<file path="src/rtl/voting_pkg.sv">
// Shared types and helpers for the ballot tally block.
package voting_pkg;

   typedef enum logic [1:0] {IDLE, COLLECT, RESOLVE, DONE} state_t;

   localparam int ONEHOT_MAX_W = 64;

   // Zero-extension preserves one-hotness, so any width up to ONEHOT_MAX_W works.
   function automatic logic is_onehot(input logic [ONEHOT_MAX_W-1:0] v);
      return (v != '0) && ((v & (v - ONEHOT_MAX_W'(1))) == '0);
   endfunction

endpackage

</file>
<file path="src/rtl/tally_counter.sv">
// Saturating up-counter with synchronous clear; clear wins over increment.
module tally_counter #(
   parameter int CNT_W = 8
) (
   input  logic             clk,
   input  logic             rst_n,
   input  logic             clr,
   input  logic             inc,
   output logic [CNT_W-1:0] count
);

   always_ff @(posedge clk or negedge rst_n) begin
      if (!rst_n)                    count <= '0;
      else if (clr)                  count <= '0;
      else if (inc && count != '1)   count <= count + CNT_W'(1);
   end

endmodule

</file>
<file path="src/rtl/voting_tally.sv">
// Serial one-hot ballot collector: per-candidate tallies, then a one-candidate-per-cycle
// scan picks the winner (highest index wins ties).
module voting_tally
   import voting_pkg::*;
#(
   parameter int NUM_CAND = 3,
   parameter int CNT_W    = 8
) (
   input  logic                clk,
   input  logic                rst_n,
   input  logic                start,
   input  logic                ballot_valid,
   input  logic [NUM_CAND-1:0] ballot,
   output logic                ballot_ready,
   input  logic                close,
   output logic [NUM_CAND-1:0] winner,
   output logic [CNT_W-1:0]    winner_count,
   output logic                tie,
   output logic [CNT_W-1:0]    invalid_count,
   output logic                done
);

   // One extra index value marks "scan finished" so the result registers one cycle later.
   localparam int IDX_W = $clog2(NUM_CAND + 1);

   state_t                             state, state_nxt;
   logic                               clr, hs, valid_vote, inv_inc, scan_last;
   logic [NUM_CAND-1:0]                tally_inc, win_onehot;
   logic [NUM_CAND-1:0][CNT_W-1:0]     tally;
   logic [CNT_W-1:0]                   inv_cnt, cur, best_max;
   logic [IDX_W-1:0]                   scan_idx, best_idx;
   logic                               best_tie;

   always_ff @(posedge clk or negedge rst_n) begin
      if (!rst_n) state <= IDLE;
      else        state <= state_nxt;
   end

   always_comb begin
      state_nxt = state;
      clr       = 1'b0;
      case (state)
         IDLE:    if (start) begin state_nxt = COLLECT; clr = 1'b1; end
         COLLECT: if (start) clr = 1'b1;
                  else if (close) state_nxt = RESOLVE;
         RESOLVE: if (scan_last) state_nxt = DONE;
         DONE:    if (start) begin state_nxt = COLLECT; clr = 1'b1; end
         default: state_nxt = IDLE;
      endcase
   end

   // A restart in COLLECT drops the same-cycle ballot.
   assign hs         = (state == COLLECT) && ballot_valid && ballot_ready && !start;
   assign valid_vote = is_onehot(ONEHOT_MAX_W'(ballot));
   assign tally_inc  = (hs && valid_vote) ? ballot : '0;
   assign inv_inc    = hs && !valid_vote;
   assign scan_last  = (scan_idx == IDX_W'(NUM_CAND));

   for (genvar g = 0; g < NUM_CAND; g++) begin : g_tally
      tally_counter #(.CNT_W(CNT_W)) u_tally (
         .clk   (clk),
         .rst_n (rst_n),
         .clr   (clr),
         .inc   (tally_inc[g]),
         .count (tally[g])
      );
   end

   tally_counter #(.CNT_W(CNT_W)) u_invalid (
      .clk   (clk),
      .rst_n (rst_n),
      .clr   (clr),
      .inc   (inv_inc),
      .count (inv_cnt)
   );

   always_comb begin
      cur        = '0;
      win_onehot = '0;
      for (int i = 0; i < NUM_CAND; i++) begin
         if (scan_idx == IDX_W'(i)) cur = tally[i];
         win_onehot[i] = (best_max != '0) && (best_idx == IDX_W'(i));
      end
   end

   always_ff @(posedge clk or negedge rst_n) begin
      if (!rst_n) begin
         scan_idx <= '0;
         best_max <= '0;
         best_idx <= '0;
         best_tie <= 1'b0;
      end else if (state == COLLECT) begin
         scan_idx <= '0;
         best_max <= '0;
         best_idx <= '0;
         best_tie <= 1'b0;
      end else if (state == RESOLVE && !scan_last) begin
         scan_idx <= scan_idx + IDX_W'(1);
         if (cur > best_max) begin
            best_max <= cur;
            best_idx <= scan_idx;
            best_tie <= 1'b0;
         end else if (cur == best_max && best_max != '0) begin
            best_idx <= scan_idx;
            best_tie <= 1'b1;
         end
      end
   end

   always_ff @(posedge clk or negedge rst_n) begin
      if (!rst_n) begin
         ballot_ready  <= 1'b0;
         done          <= 1'b0;
         winner        <= '0;
         winner_count  <= '0;
         tie           <= 1'b0;
         invalid_count <= '0;
      end else begin
         ballot_ready <= (state_nxt == COLLECT);
         done         <= (state_nxt == DONE);
         if (clr) begin
            winner        <= '0;
            winner_count  <= '0;
            tie           <= 1'b0;
            invalid_count <= '0;
         end else if (state == RESOLVE && scan_last) begin
            winner        <= win_onehot;
            winner_count  <= best_max;
            tie           <= best_tie;
            invalid_count <= inv_cnt;
         end
      end
   end

endmodule

</file>
<file path="config.mk">
export PLATFORM = asap7
export DESIGN_NAME = voting_tally
export DESIGN_NICKNAME = d
export VERILOG_FILES = /design/src/rtl/voting_pkg.sv /design/src/rtl/tally_counter.sv /design/src/rtl/voting_tally.sv
export SDC_FILE = /design/constraint.sdc
export NUM_CORES = 1
export LEC_CHECK = 0
export ABC_AREA = 1
export BUFFER_PORTS_ARGS = -buffer_cell BUFx2_ASAP7_75t_R
export CAP_MARGIN = 20
export CORE_ASPECT_RATIO = 0.8
export CORE_MARGIN = 1.2
export CORE_UTILIZATION = 55
export CORNER = TC
export CTS_BUF_LIST = BUFx8_ASAP7_75t_R
export DETAILED_ROUTE_END_ITERATION = 10
export GPL_TIMING_DRIVEN = 0
export PLACE_DENSITY = 0.75
export SLEW_MARGIN = 20
export SYNTH_ARGS = -nofsm -noshare
export SYNTH_HDL_FRONTEND = slang
export SYNTH_HIERARCHICAL = 1
export SYNTH_MINIMUM_KEEP_SIZE = 0
export SYNTH_SLANG_ARGS = --single-unit
</file>
<file path="constraint.sdc">
# times in ps, capacitances in fF
create_clock -name clk -period 520 [get_ports clk]
set_clock_uncertainty 10 [all_clocks]
set_input_delay 104 -clock clk [delete_from_list [all_inputs] [get_ports clk]]
set_output_delay 104 -clock clk [all_outputs]
set_load 2 [all_outputs]
</file>
==> flow_metrics.tcl, run 1 <==
set metrics [dict create \
    r2r_end "best_max[2]$_DFFE_PN0P_" \
    cts_hold_buf 0 \
    root_buffer "BUFx8" \
    cts_tree "done" \
    cts_buffers 9 \
    path_max_fanout 10 \
    stdcell_count 739 \
    finalSetupTns_ps 0 \
    start_util_pct 56.5 \
    syn_to_final_growth_pct 12.3 \
    power.leakage_uw 0.0653 \
    ff2ff_setup_slack_ps 123 \
    drive_gt1_share_pct 22.6 \
    grt_start_max_net_pins 70 \
    tightest_slew_ps 221 \
    slew_violations 0 \
    async_flop_share_pct 100 \
    hp-class "register to register" \
    die_h_um 12.9 \
    clk_pin_slew_ps 17 \
    post_cts_resized 0 \
    synth_area_sq_um 75.7 \
    synth.distinct_cells 32 \
    period_share_pct 76.4 \
    place_area_sq_um 82.8 \
    worstSetupPathType "register to register" \
    rsz0062_at_grt "no" \
    clkSinkCount 69 \
    row_count 38 \
    outcome "completed" \
    viasPerCell 6.76 \
    cp-end-kind "register" \
    io_pins 30 \
    die_w_um 15.5 \
    postRouteAntennaNets 0 \
    wl_per_cell_um 1.79 \
    period_needed_ps 397 \
    crit_top_cell "NOR2x2" \
    ys_seq_area_share_pct 34.6 \
    yosys_warnings 36 \
    layout_common_cells "INVx1, DFFASRHQNx1, TIEHIx1, NAND2x1, NOR2x1" \
    synthCells 554 \
    fmax_mhz 2520 \
    core_area_sq_um 134 \
    grt_first_pass_wirelength_mm 2.23 \
    grt_usage_pct 8.52 \
    total_power_uw 382 \
    h-tree-depth 3 \
    die_area_sq_um 200 \
    startpoint_type "register" \
    place_inst 723 \
    final_common_cell "INVx1" \
    cp.depth 15 \
    hpwl_mm 1.04 \
    ir_worst_vdd_mv 1.84 \
    rr_worst_depth 15 \
    final_nets 666 \
    synth-seq-cells 69 \
    worstSetupEndpoint "best_max[2]$_DFFE_PN0P_" \
    slew-limit-headroom_pct 31.0 \
    remaining_drc_errors 0 \
    ys.flop_type "DFFASRHQNx1" \
    diodes 0 \
    crit_path_start "scan_idx[0]$_DFFE_PN0P_" \
    hold_viol_final 0 \
    cpMaxStageDelayCell "DFFASRHQNx1" \
    drtIter0Drc 71 \
    clk_latency_ps 55 \
    syn_avg_cell_area_sq_um 0.137 \
    required_ps 545 \
    critPathBufInv 3 \
    crit_chain "BUFx12f, INVx8, NOR2x2, NAND2x1, NAND3x2, NOR2x1, NOR2x1, NAND2x1, NOR2x2, NAND2x2, AOI21x1, NOR2x2, BUFx12f, NAND2x2, OAI21x1" \
    cp_slowest_stage_delay_ps 68 \
    power.density_nw_per_um2 4490 \
    grt.overflow.total 0 \
    gp_congestion 0.566 \
    drv_cap 0 \
    cp.arrival_ps 422 \
    r2r-start "scan_idx[0]$_DFFE_PN0P_" \
    cp_top_family "simple AND/OR/NAND/NOR gates" \
    post-cts-setup-buffer-count 0 \
    wl_mm 1.32 \
    via_count 4994 \
    hold_start "best_tie$_DFFE_PN0P_" \
    grt_pass1_vias 4626 \
    final_cell_area_sq_um 85.0 \
    drt_pass1_iterations 3 \
    cts.path.max_buffers 2 \
    setup_violations 0 \
    portBuffers 29 \
]
[synthesized netlist by cell type, types with 5 or more instances]
cell type     n  area share (%)
AND2x2       16             1.8
AND2x4        5            0.96
AND3x1       18             2.1
AND4x1        5            0.67
AO21x1       10             1.2
AO32x1       12             1.8
AOI211x1      8             1.8
AOI21x1      35             5.4
BUFx2         8            0.77
DFFASRHQNx1  69              35
INVx1        95             5.5
INVx2         6            0.46
NAND2x1      53             6.1
NAND2x2      16             3.1
NAND3x1      25             5.3
NAND3x2       5             1.9
NOR2x1       52             6.0
NOR2x2       18             3.5
OA21x2       10             1.3
OAI21x1      42             6.5
OR3x1         6            0.69
TIEHIx1       5            0.29
XOR2x1        9             2.1
XOR2x2        6             1.3
[state kept, by name (all words and copies together), names as in the netlist, 3 cells and up]
register and flops:
winner_count 8, best_max 8, u_invalid/count 8, winner 3, invalid_count 8, g_tally.u_tally/count 24
[logic make-up (layout without fill, tap and decap cells)]
family	Yosys count	count (layout)	synth area share, %
DFF	69	69	34.6
other	5	69	0.289
and+or+nand+nor	222	222	32.7
buffers and inverters	120	165	9.38
xor gates and xnor gates	15	15	3.35
AOI/OAI and AO/OA	123	123	19.7
[layer usage]
metal / share of wire [%] / vias up / GRT usage [%] / routed length, um
M6: 0 / 0 / 0 / 0
M4: 8.0 / 27 / 2.19 / 106
M3: 49 / 227 / 16.8 / 653
M5: 2.0 / 0 / 1.90 / 26
M1: - / 1894 / - / -
M7: 0 / - / 0 / 0
M2: 41 / 2846 / 20.7 / 538
[stage by stage]
stage / utilization (%) / worst slack (ps) / hold slack, ps
floorplan: - / 139 / 43.9
global placement: 61.8 / 123 / 46.6
detailed placement: 61.8 / 120 / 46.8
CTS: 63.4 / 123 / 46.3
global route: 63.4 / 104 / 47.2
finish: 63.4 / 123 / 46.9
[worst register-to-register path, stage by stage (launching register included)]
cell and delay (ps):
DFFASRHQNx1 68, BUFx12f 29, INVx8 12, NOR2x2 24, NAND2x1 29, NAND3x2 17
NOR2x1 20, NOR2x1 16, NAND2x1 20, NOR2x2 17, NAND2x2 17, AOI21x1 20
NOR2x2 34, BUFx12f 30, NAND2x2 10, OAI21x1 8
[cell type report]
type / count / area, sq um
multi-input combinational: 360 / 42.2
tie: 69 / 3.02
inverter: 103 / 4.80
sequential: 69 / 26.2
timing repair buffer: 29 / 2.13
clock inverter: 7 / 0.612
clock buffer: 9 / 1.57
buffer: 17 / 2.30
tap: 76 / 2.22
fill: 724 / 49.0
[power breakdown]
| group | switching (uW) | total (uW) | internal, uW |
|---|---|---|---|
| sequential | 9.18 | 113 | 104 |
| combinational | 89.9 | 136 | 46.4 |
| clock | 67.1 | 133 | 65.4 |
| total | 166 | 382 | 216 |
[worst min path at each step]
stage	to	slack [ps]	cells after the start
after floorplan	best_tie$_DFFE_PN0P_	44	1
after detailed placement	best_tie$_DFFE_PN0P_	47	1
after global routing	best_tie$_DFFE_PN0P_	47	1
final	best_tie$_DFFE_PN0P_	47	1
after CTS	best_tie$_DFFE_PN0P_	46	1
after global placement	best_tie$_DFFE_PN0P_	47	1
(Power assumes the default switching activity.)
==> run 2: changes to the inputs <==
==> constraint.sdc (replaced) <==
# times in ps, capacitances in fF
create_clock -name clk -period 400 [get_ports clk]
set_clock_uncertainty 10 [all_clocks]
set_input_delay 80 -clock clk [delete_from_list [all_inputs] [get_ports clk]]
set_output_delay 80 -clock clk [all_outputs]
set_load 2 [all_outputs]
==> run 2 against run 1 <==
Compared with the run above: worst setup slack worse by 110 ps; register-to-register slack worse by 110 ps; combinational power grew 37%; core utilization increased by 0.52 points; critical path type unchanged.
==> flow_metrics.tcl, run 2 (same netlist as run 1, synthesis figures left out) <==
set metrics [dict create \
    power_frac_seq_pct 29.1 \
    wl_per_cell_um 1.78 \
    internal-power_uw 288 \
    cts_hold_buf 0 \
    p_sw_uw 218 \
    start_util_pct 56.5 \
    drtIter0Drc 84 \
    via_count 5015 \
    clk_latency_ps 55 \
    final_common_cell "INVx1" \
    drive_gt1_share_pct 23.6 \
    power.density_nw_per_um2 5900 \
    die_w_um 15.5 \
    io_pins 30 \
    wl_mm 1.33 \
    power.leakage_uw 0.0665 \
    setup_violations 0 \
    whs_ps 46.8 \
    cp-end-kind "register" \
    ir_worst_vdd_mv 2.48 \
    hp-class "register to register" \
    row_count 38 \
    p_clk_share_pct 34.0 \
    rr_worst_depth 14 \
    grt.overflow.total 0 \
    drv_cap 0 \
    slew-limit-headroom_pct 31.3 \
    slew_violations 0 \
    path_max_fanout 10 \
    final_nets 672 \
    total_power_uw 505 \
    cts_tree "done" \
    diodes 0 \
    clk_pin_slew_ps 17 \
    grt_first_pass_wirelength_mm 2.23 \
    required_ps 423 \
    viasPerCell 6.73 \
    hold_viol_final 0 \
    cp.arrival_ps 409 \
    drt_pass1_iterations 3 \
    hold_path_depth 1 \
    die_h_um 12.9 \
    largest_reg_flops 24 \
    startpoint_type "register" \
    swShare_pct 43.1 \
    portBuffers 29 \
    crit_chain "BUFx12f, INVx8, NOR2x2, NAND2x2, BUFx3, AOI21x1, NOR2x1, NAND2x1, NOR2x2, NAND2x2, AOI21x1, NOR2x2, BUFx12f, OAI21x1" \
    power_frac_comb_pct 36.9 \
    die_area_sq_um 200 \
    cp_slowest_stage_delay_ps 68 \
    worstSetupPathType "register to register" \
    tightest_slew_ps 220 \
    cts_buffers 9 \
    gp_congestion 0.566 \
    fmax_mhz 2590 \
    period_share_pct 96.6 \
    postRouteAntennaNets 0 \
    core_area_sq_um 134 \
    regMostFlops "g_tally.u_tally/count" \
    grt_pass1_vias 4626 \
    layout_common_cells "INVx1, DFFASRHQNx1, TIEHIx1, NOR2x1, NAND2x1" \
    h-tree-depth 3 \
    crit_top_cell "NOR2x2" \
    grt_usage_pct 8.52 \
    syn_to_final_growth_pct 13.3 \
    period_needed_ps 387 \
    hpwl_mm 1.04 \
    clkSinkCount 69 \
    cpMaxStageDelayCell "DFFASRHQNx1" \
    cts.path.max_buffers 2 \
    grt_start_max_net_pins 70 \
    root_buffer "BUFx8" \
    outcome "completed" \
    remaining_drc_errors 0 \
]
==> run 2: cell types whose count changed in the layout (fill, tap and decap cells not counted), sizes merged <==
cell / delta
BUF: +6
==> run 2: area by class of cell <==
class / count / area [sq um]
clock buffer: 9 / 1.57
tie: 69 / 3.02
inverter: 103 / 4.80
timing repair buffer: 35 / 2.71
clock inverter: 7 / 0.612
sequential: 69 / 26.2
fill: 723 / 48.3
multi-input combinational: 360 / 42.3
tap: 76 / 2.22
buffer: 17 / 2.30
==> run 2: power groups by stage <==
stage / logic [uW] / clock network [uW] / registers [uW]
6_report: 186 / 172 / 147
5_1_grt: 195 / 181 / 148
4_1_cts: 177 / 174 / 147
3_5_place_dp: 177 / 0 / 150
3_3_place_gp: 175 / 0 / 150
2_1_floorplan: 155 / 0 / 149
==> run 2: critical path, delay by kind of cell, from the launching register on <==
family	cells	cell delay [ps]
flip-flops	1	68
AND/OR/NAND/NOR	7	142
buffers and inverters	4	90
AO/OA/AOI/OAI	3	51
==> run 2: worst paths after layout <==
path | start | end | slack [ps]
setup / recovery | scan_idx[1]$_DFFE_PN0P_ | best_max[4]$_DFFE_PN0P_ | 13
hold / removal | best_tie$_DFFE_PN0P_ | best_tie$_DFFE_PN0P_ | 47
setup reg to reg | scan_idx[1]$_DFFE_PN0P_ | best_max[4]$_DFFE_PN0P_ | 13
hold reg to reg | best_tie$_DFFE_PN0P_ | best_tie$_DFFE_PN0P_ | 47
max in group asynchronous | rst_n | u_invalid/count[4]$_DFFE_PN0P_ | 280
min in group asynchronous | rst_n | g_tally[2].u_tally/count[3]$_DFFE_PN0P_ | 52
==> run 2: layer usage <==
layer  routed length, um  vias to the layer above  track usage, %
M6                     0                        0               0
M3                   658                      238            16.8
M4                   114                       27            2.19
M2                   531                     2844            20.7
M1                     -                     1906               -
M7                     0                        -               0
M5                    25                        0            1.90
==> run 2: per-stage QoR <==
step	setup TNS (ps)	instances	util [%]	cell area (sq um)	setup WS [ps]
2_1_floorplan	0	618	-	78.5	18.7
3_3_place_gp	0	723	61.8	82.8	2.51
3_5_place_dp	0	723	61.8	82.8	0.314
4_1_cts	0	739	63.4	85.0	2.92
5_1_grt	-4.57	745	63.9	85.7	-2.07
6_report	0	745	63.9	85.7	13.5
==> run 2: repair_timing <==
item                                    in CTS  in global routing
endpoints found under the setup margin       0                  8
gates resized for setup                      0                  2
setup buffers                                0                  6
==> run 3: changes to the inputs <==
--- a/config.mk
+++ b/config.mk
@@ -10,12 +10,11 @@
 export CAP_MARGIN = 20
 export CORE_ASPECT_RATIO = 0.8
 export CORE_MARGIN = 1.2
-export CORE_UTILIZATION = 55
+export CORE_UTILIZATION = 30
 export CORNER = TC
 export CTS_BUF_LIST = BUFx8_ASAP7_75t_R
 export DETAILED_ROUTE_END_ITERATION = 10
 export GPL_TIMING_DRIVEN = 0
-export PLACE_DENSITY = 0.75
 export SLEW_MARGIN = 20
 export SYNTH_ARGS = -nofsm -noshare
 export SYNTH_HDL_FRONTEND = slang
==> run 3 against run 2 <==
Compared with the run above: combinational power rose by 13%; largest power group unchanged; hold slack worse by 29 ps; global-route usage fell by 3.2 points; die area is 67% higher; clock power shrank 3%; critical path type unchanged; core utilization down 28 points.
==> flow_metrics.tcl, run 3 (same netlist as run 1, synthesis figures left out) <==
set metrics [dict create \
    cts_buffers 9 \
    layout_common_cells "INVx1, DFFASRHQNx1, TIEHIx1, NOR2x1, NAND2x1" \
    required_ps 423 \
    final_nets 688 \
    cts.path.max_buffers 2 \
    period_needed_ps 387 \
    period_share_pct 96.8 \
    cts_tree "done" \
    postRouteAntennaNets 0 \
    cp_top_family "simple AND/OR/NAND/NOR gates" \
    viasPerCell 6.28 \
    grt.overflow.total 0 \
    fmax_mhz 2580 \
    whs_ps 17.3 \
    power_frac_seq_pct 28.1 \
    worstSetupPathType "register to register" \
    grt_start_max_net_pins 30 \
    remaining_drc_errors 0 \
    setup_violations 0 \
    grt_first_pass_wirelength_mm 2.27 \
    cpMaxStageDelayCell "DFFASRHQNx1" \
    final_core_util_pct 36.0 \
    fillers 1216 \
    path_max_fanout 5 \
    drive_gt1_share_pct 26.2 \
    portBuffers 29 \
    drt_pass1_iterations 2 \
    cp-end-kind "register" \
    startpoint_type "register" \
    power.density_nw_per_um2 5840 \
    row_count 52 \
    final_common_cell "INVx1" \
    gp_congestion 0.551 \
    clkSinkCount 69 \
    diodes 0 \
    p_clk_share_pct 31.7 \
    wl_mm 1.41 \
    crit_chain "BUFx12, INVx8, NOR2x2, NAND2x2, NAND3x2, NOR2x1, NOR2x1, NAND2x1, NOR2x2, NAND2x2, AOI21x1, NOR2x2, BUFx12f, NAND2x2, OAI21x1" \
    slew_violations 0 \
    power_frac_comb_pct 40.2 \
    die_area_sq_um 335 \
    cp_slowest_stage_delay_ps 60 \
    slew-limit-headroom_pct 70.7 \
    hp-class "input pin to async pin" \
    die_h_um 16.6 \
    power.leakage_uw 0.0713 \
    cp.arrival_ps 411 \
    root_buffer "BUFx8" \
    largest_reg_flops 24 \
    hpwl_mm 1.12 \
    grt_usage_pct 5.30 \
    internal-power_uw 307 \
    grt_pass1_vias 4346 \
    core_area_sq_um 249 \
    syn_to_final_growth_pct 18.2 \
    swShare_pct 41.3 \
    io_pins 30 \
    p_sw_uw 216 \
    outcome "completed" \
    hold_viol_final 0 \
    ir_worst_vdd_mv 2.19 \
    drtIter0Drc 113 \
    regMostFlops "g_tally.u_tally/count" \
    h-tree-depth 3 \
    die_w_um 20.2 \
    clk_latency_ps 55 \
    clk_pin_slew_ps 15 \
    drv_cap 0 \
    via_count 4942 \
    start_util_pct 30.4 \
    critPathBufInv 3 \
    tightest_slew_ps 93.8 \
    wl_per_cell_um 1.79 \
]
==> run 3: power by group through the flow <==
stage | Clock [uW] | Combinational [uW] | Sequential (uW)
floorplan | 0 | 155 | 149
global placement | 0 | 179 | 150
detailed placement | 0 | 181 | 150
CTS | 168 | 189 | 147
global route | 176 | 221 | 148
finish | 166 | 210 | 147
==> run 3: cell type report <==
type / count / area, sq um / area share (%)
Multi-Input combinational cell: 360 / 43.2 / 48.3
Tie cell: 69 / 3.02 / 3.37
Sequential cell: 69 / 26.2 / 29.2
Clock buffer: 10 / 1.75 / 1.96
Inverter: 103 / 4.84 / 5.41
Timing Repair Buffer: 51 / 4.93 / 5.51
Buffer: 17 / 2.25 / 2.51
Clock inverter: 4 / 0.306 / 0.342
Tap cell: 104 / 3.03 / 3.39
==> run 3: per-stage QoR <==
stage               setup TNS (ps)  power, uW  setup slack (ps)  cell area [sq um]  std cells
floorplan                        0        303              18.7               78.5        618
global placement             -13.6        329             -7.67               83.6        751
detailed placement           -14.2        331             -7.81               84.3        753
CTS                              0        505              3.38               86.6        769
global route                 -4.26        544             -1.36               89.5        787
finish                           0        523              12.9               89.5        787
==> run 3: final timing paths <==
| check | endpoint | slack, ps | cells past startpoint | start |
|---|---|---|---|---|
| max in group asynchronous | u_invalid/count[4]$_DFFE_PN0P_ | 261 | 3 | rst_n |
| min in group clk | best_tie$_DFFE_PN0P_ | 47 | 1 | best_tie$_DFFE_PN0P_ |
| worst min-delay path | winner_count[2]$_DFFE_PN0P_ | 17 | 1 | rst_n |
| worst min register to register | best_tie$_DFFE_PN0P_ | 47 | 1 | best_tie$_DFFE_PN0P_ |
| worst max register to register | best_max[2]$_DFFE_PN0P_ | 13 | 15 | scan_idx[1]$_DFFE_PN0P_ |
| worst max-delay path | best_max[2]$_DFFE_PN0P_ | 13 | 15 | scan_idx[1]$_DFFE_PN0P_ |
==> run 3: timing repair <==
| action | in CTS | in global routing |
|---|---|---|
| hold buffers | 0 | 0 |
| setup buffers | 2 | 17 |
| resized for setup | 0 | 14 |
| setup endpoints to repair | 2 | 8 |
| cloned | 0 | 1 |
| endpoints found under the hold margin | 0 | 0 |
| pin swaps | 1 | 16 |
==> run 3: layer usage <==
layer	vias to the layer above	wire [um]	GRT usage, %
M7	-	0	0
M6	0	0	0
M5	0	22	1.05
M4	27	113	2.05
M3	176	602	8.61
M2	2810	673	14.5
M1	1929	-	-
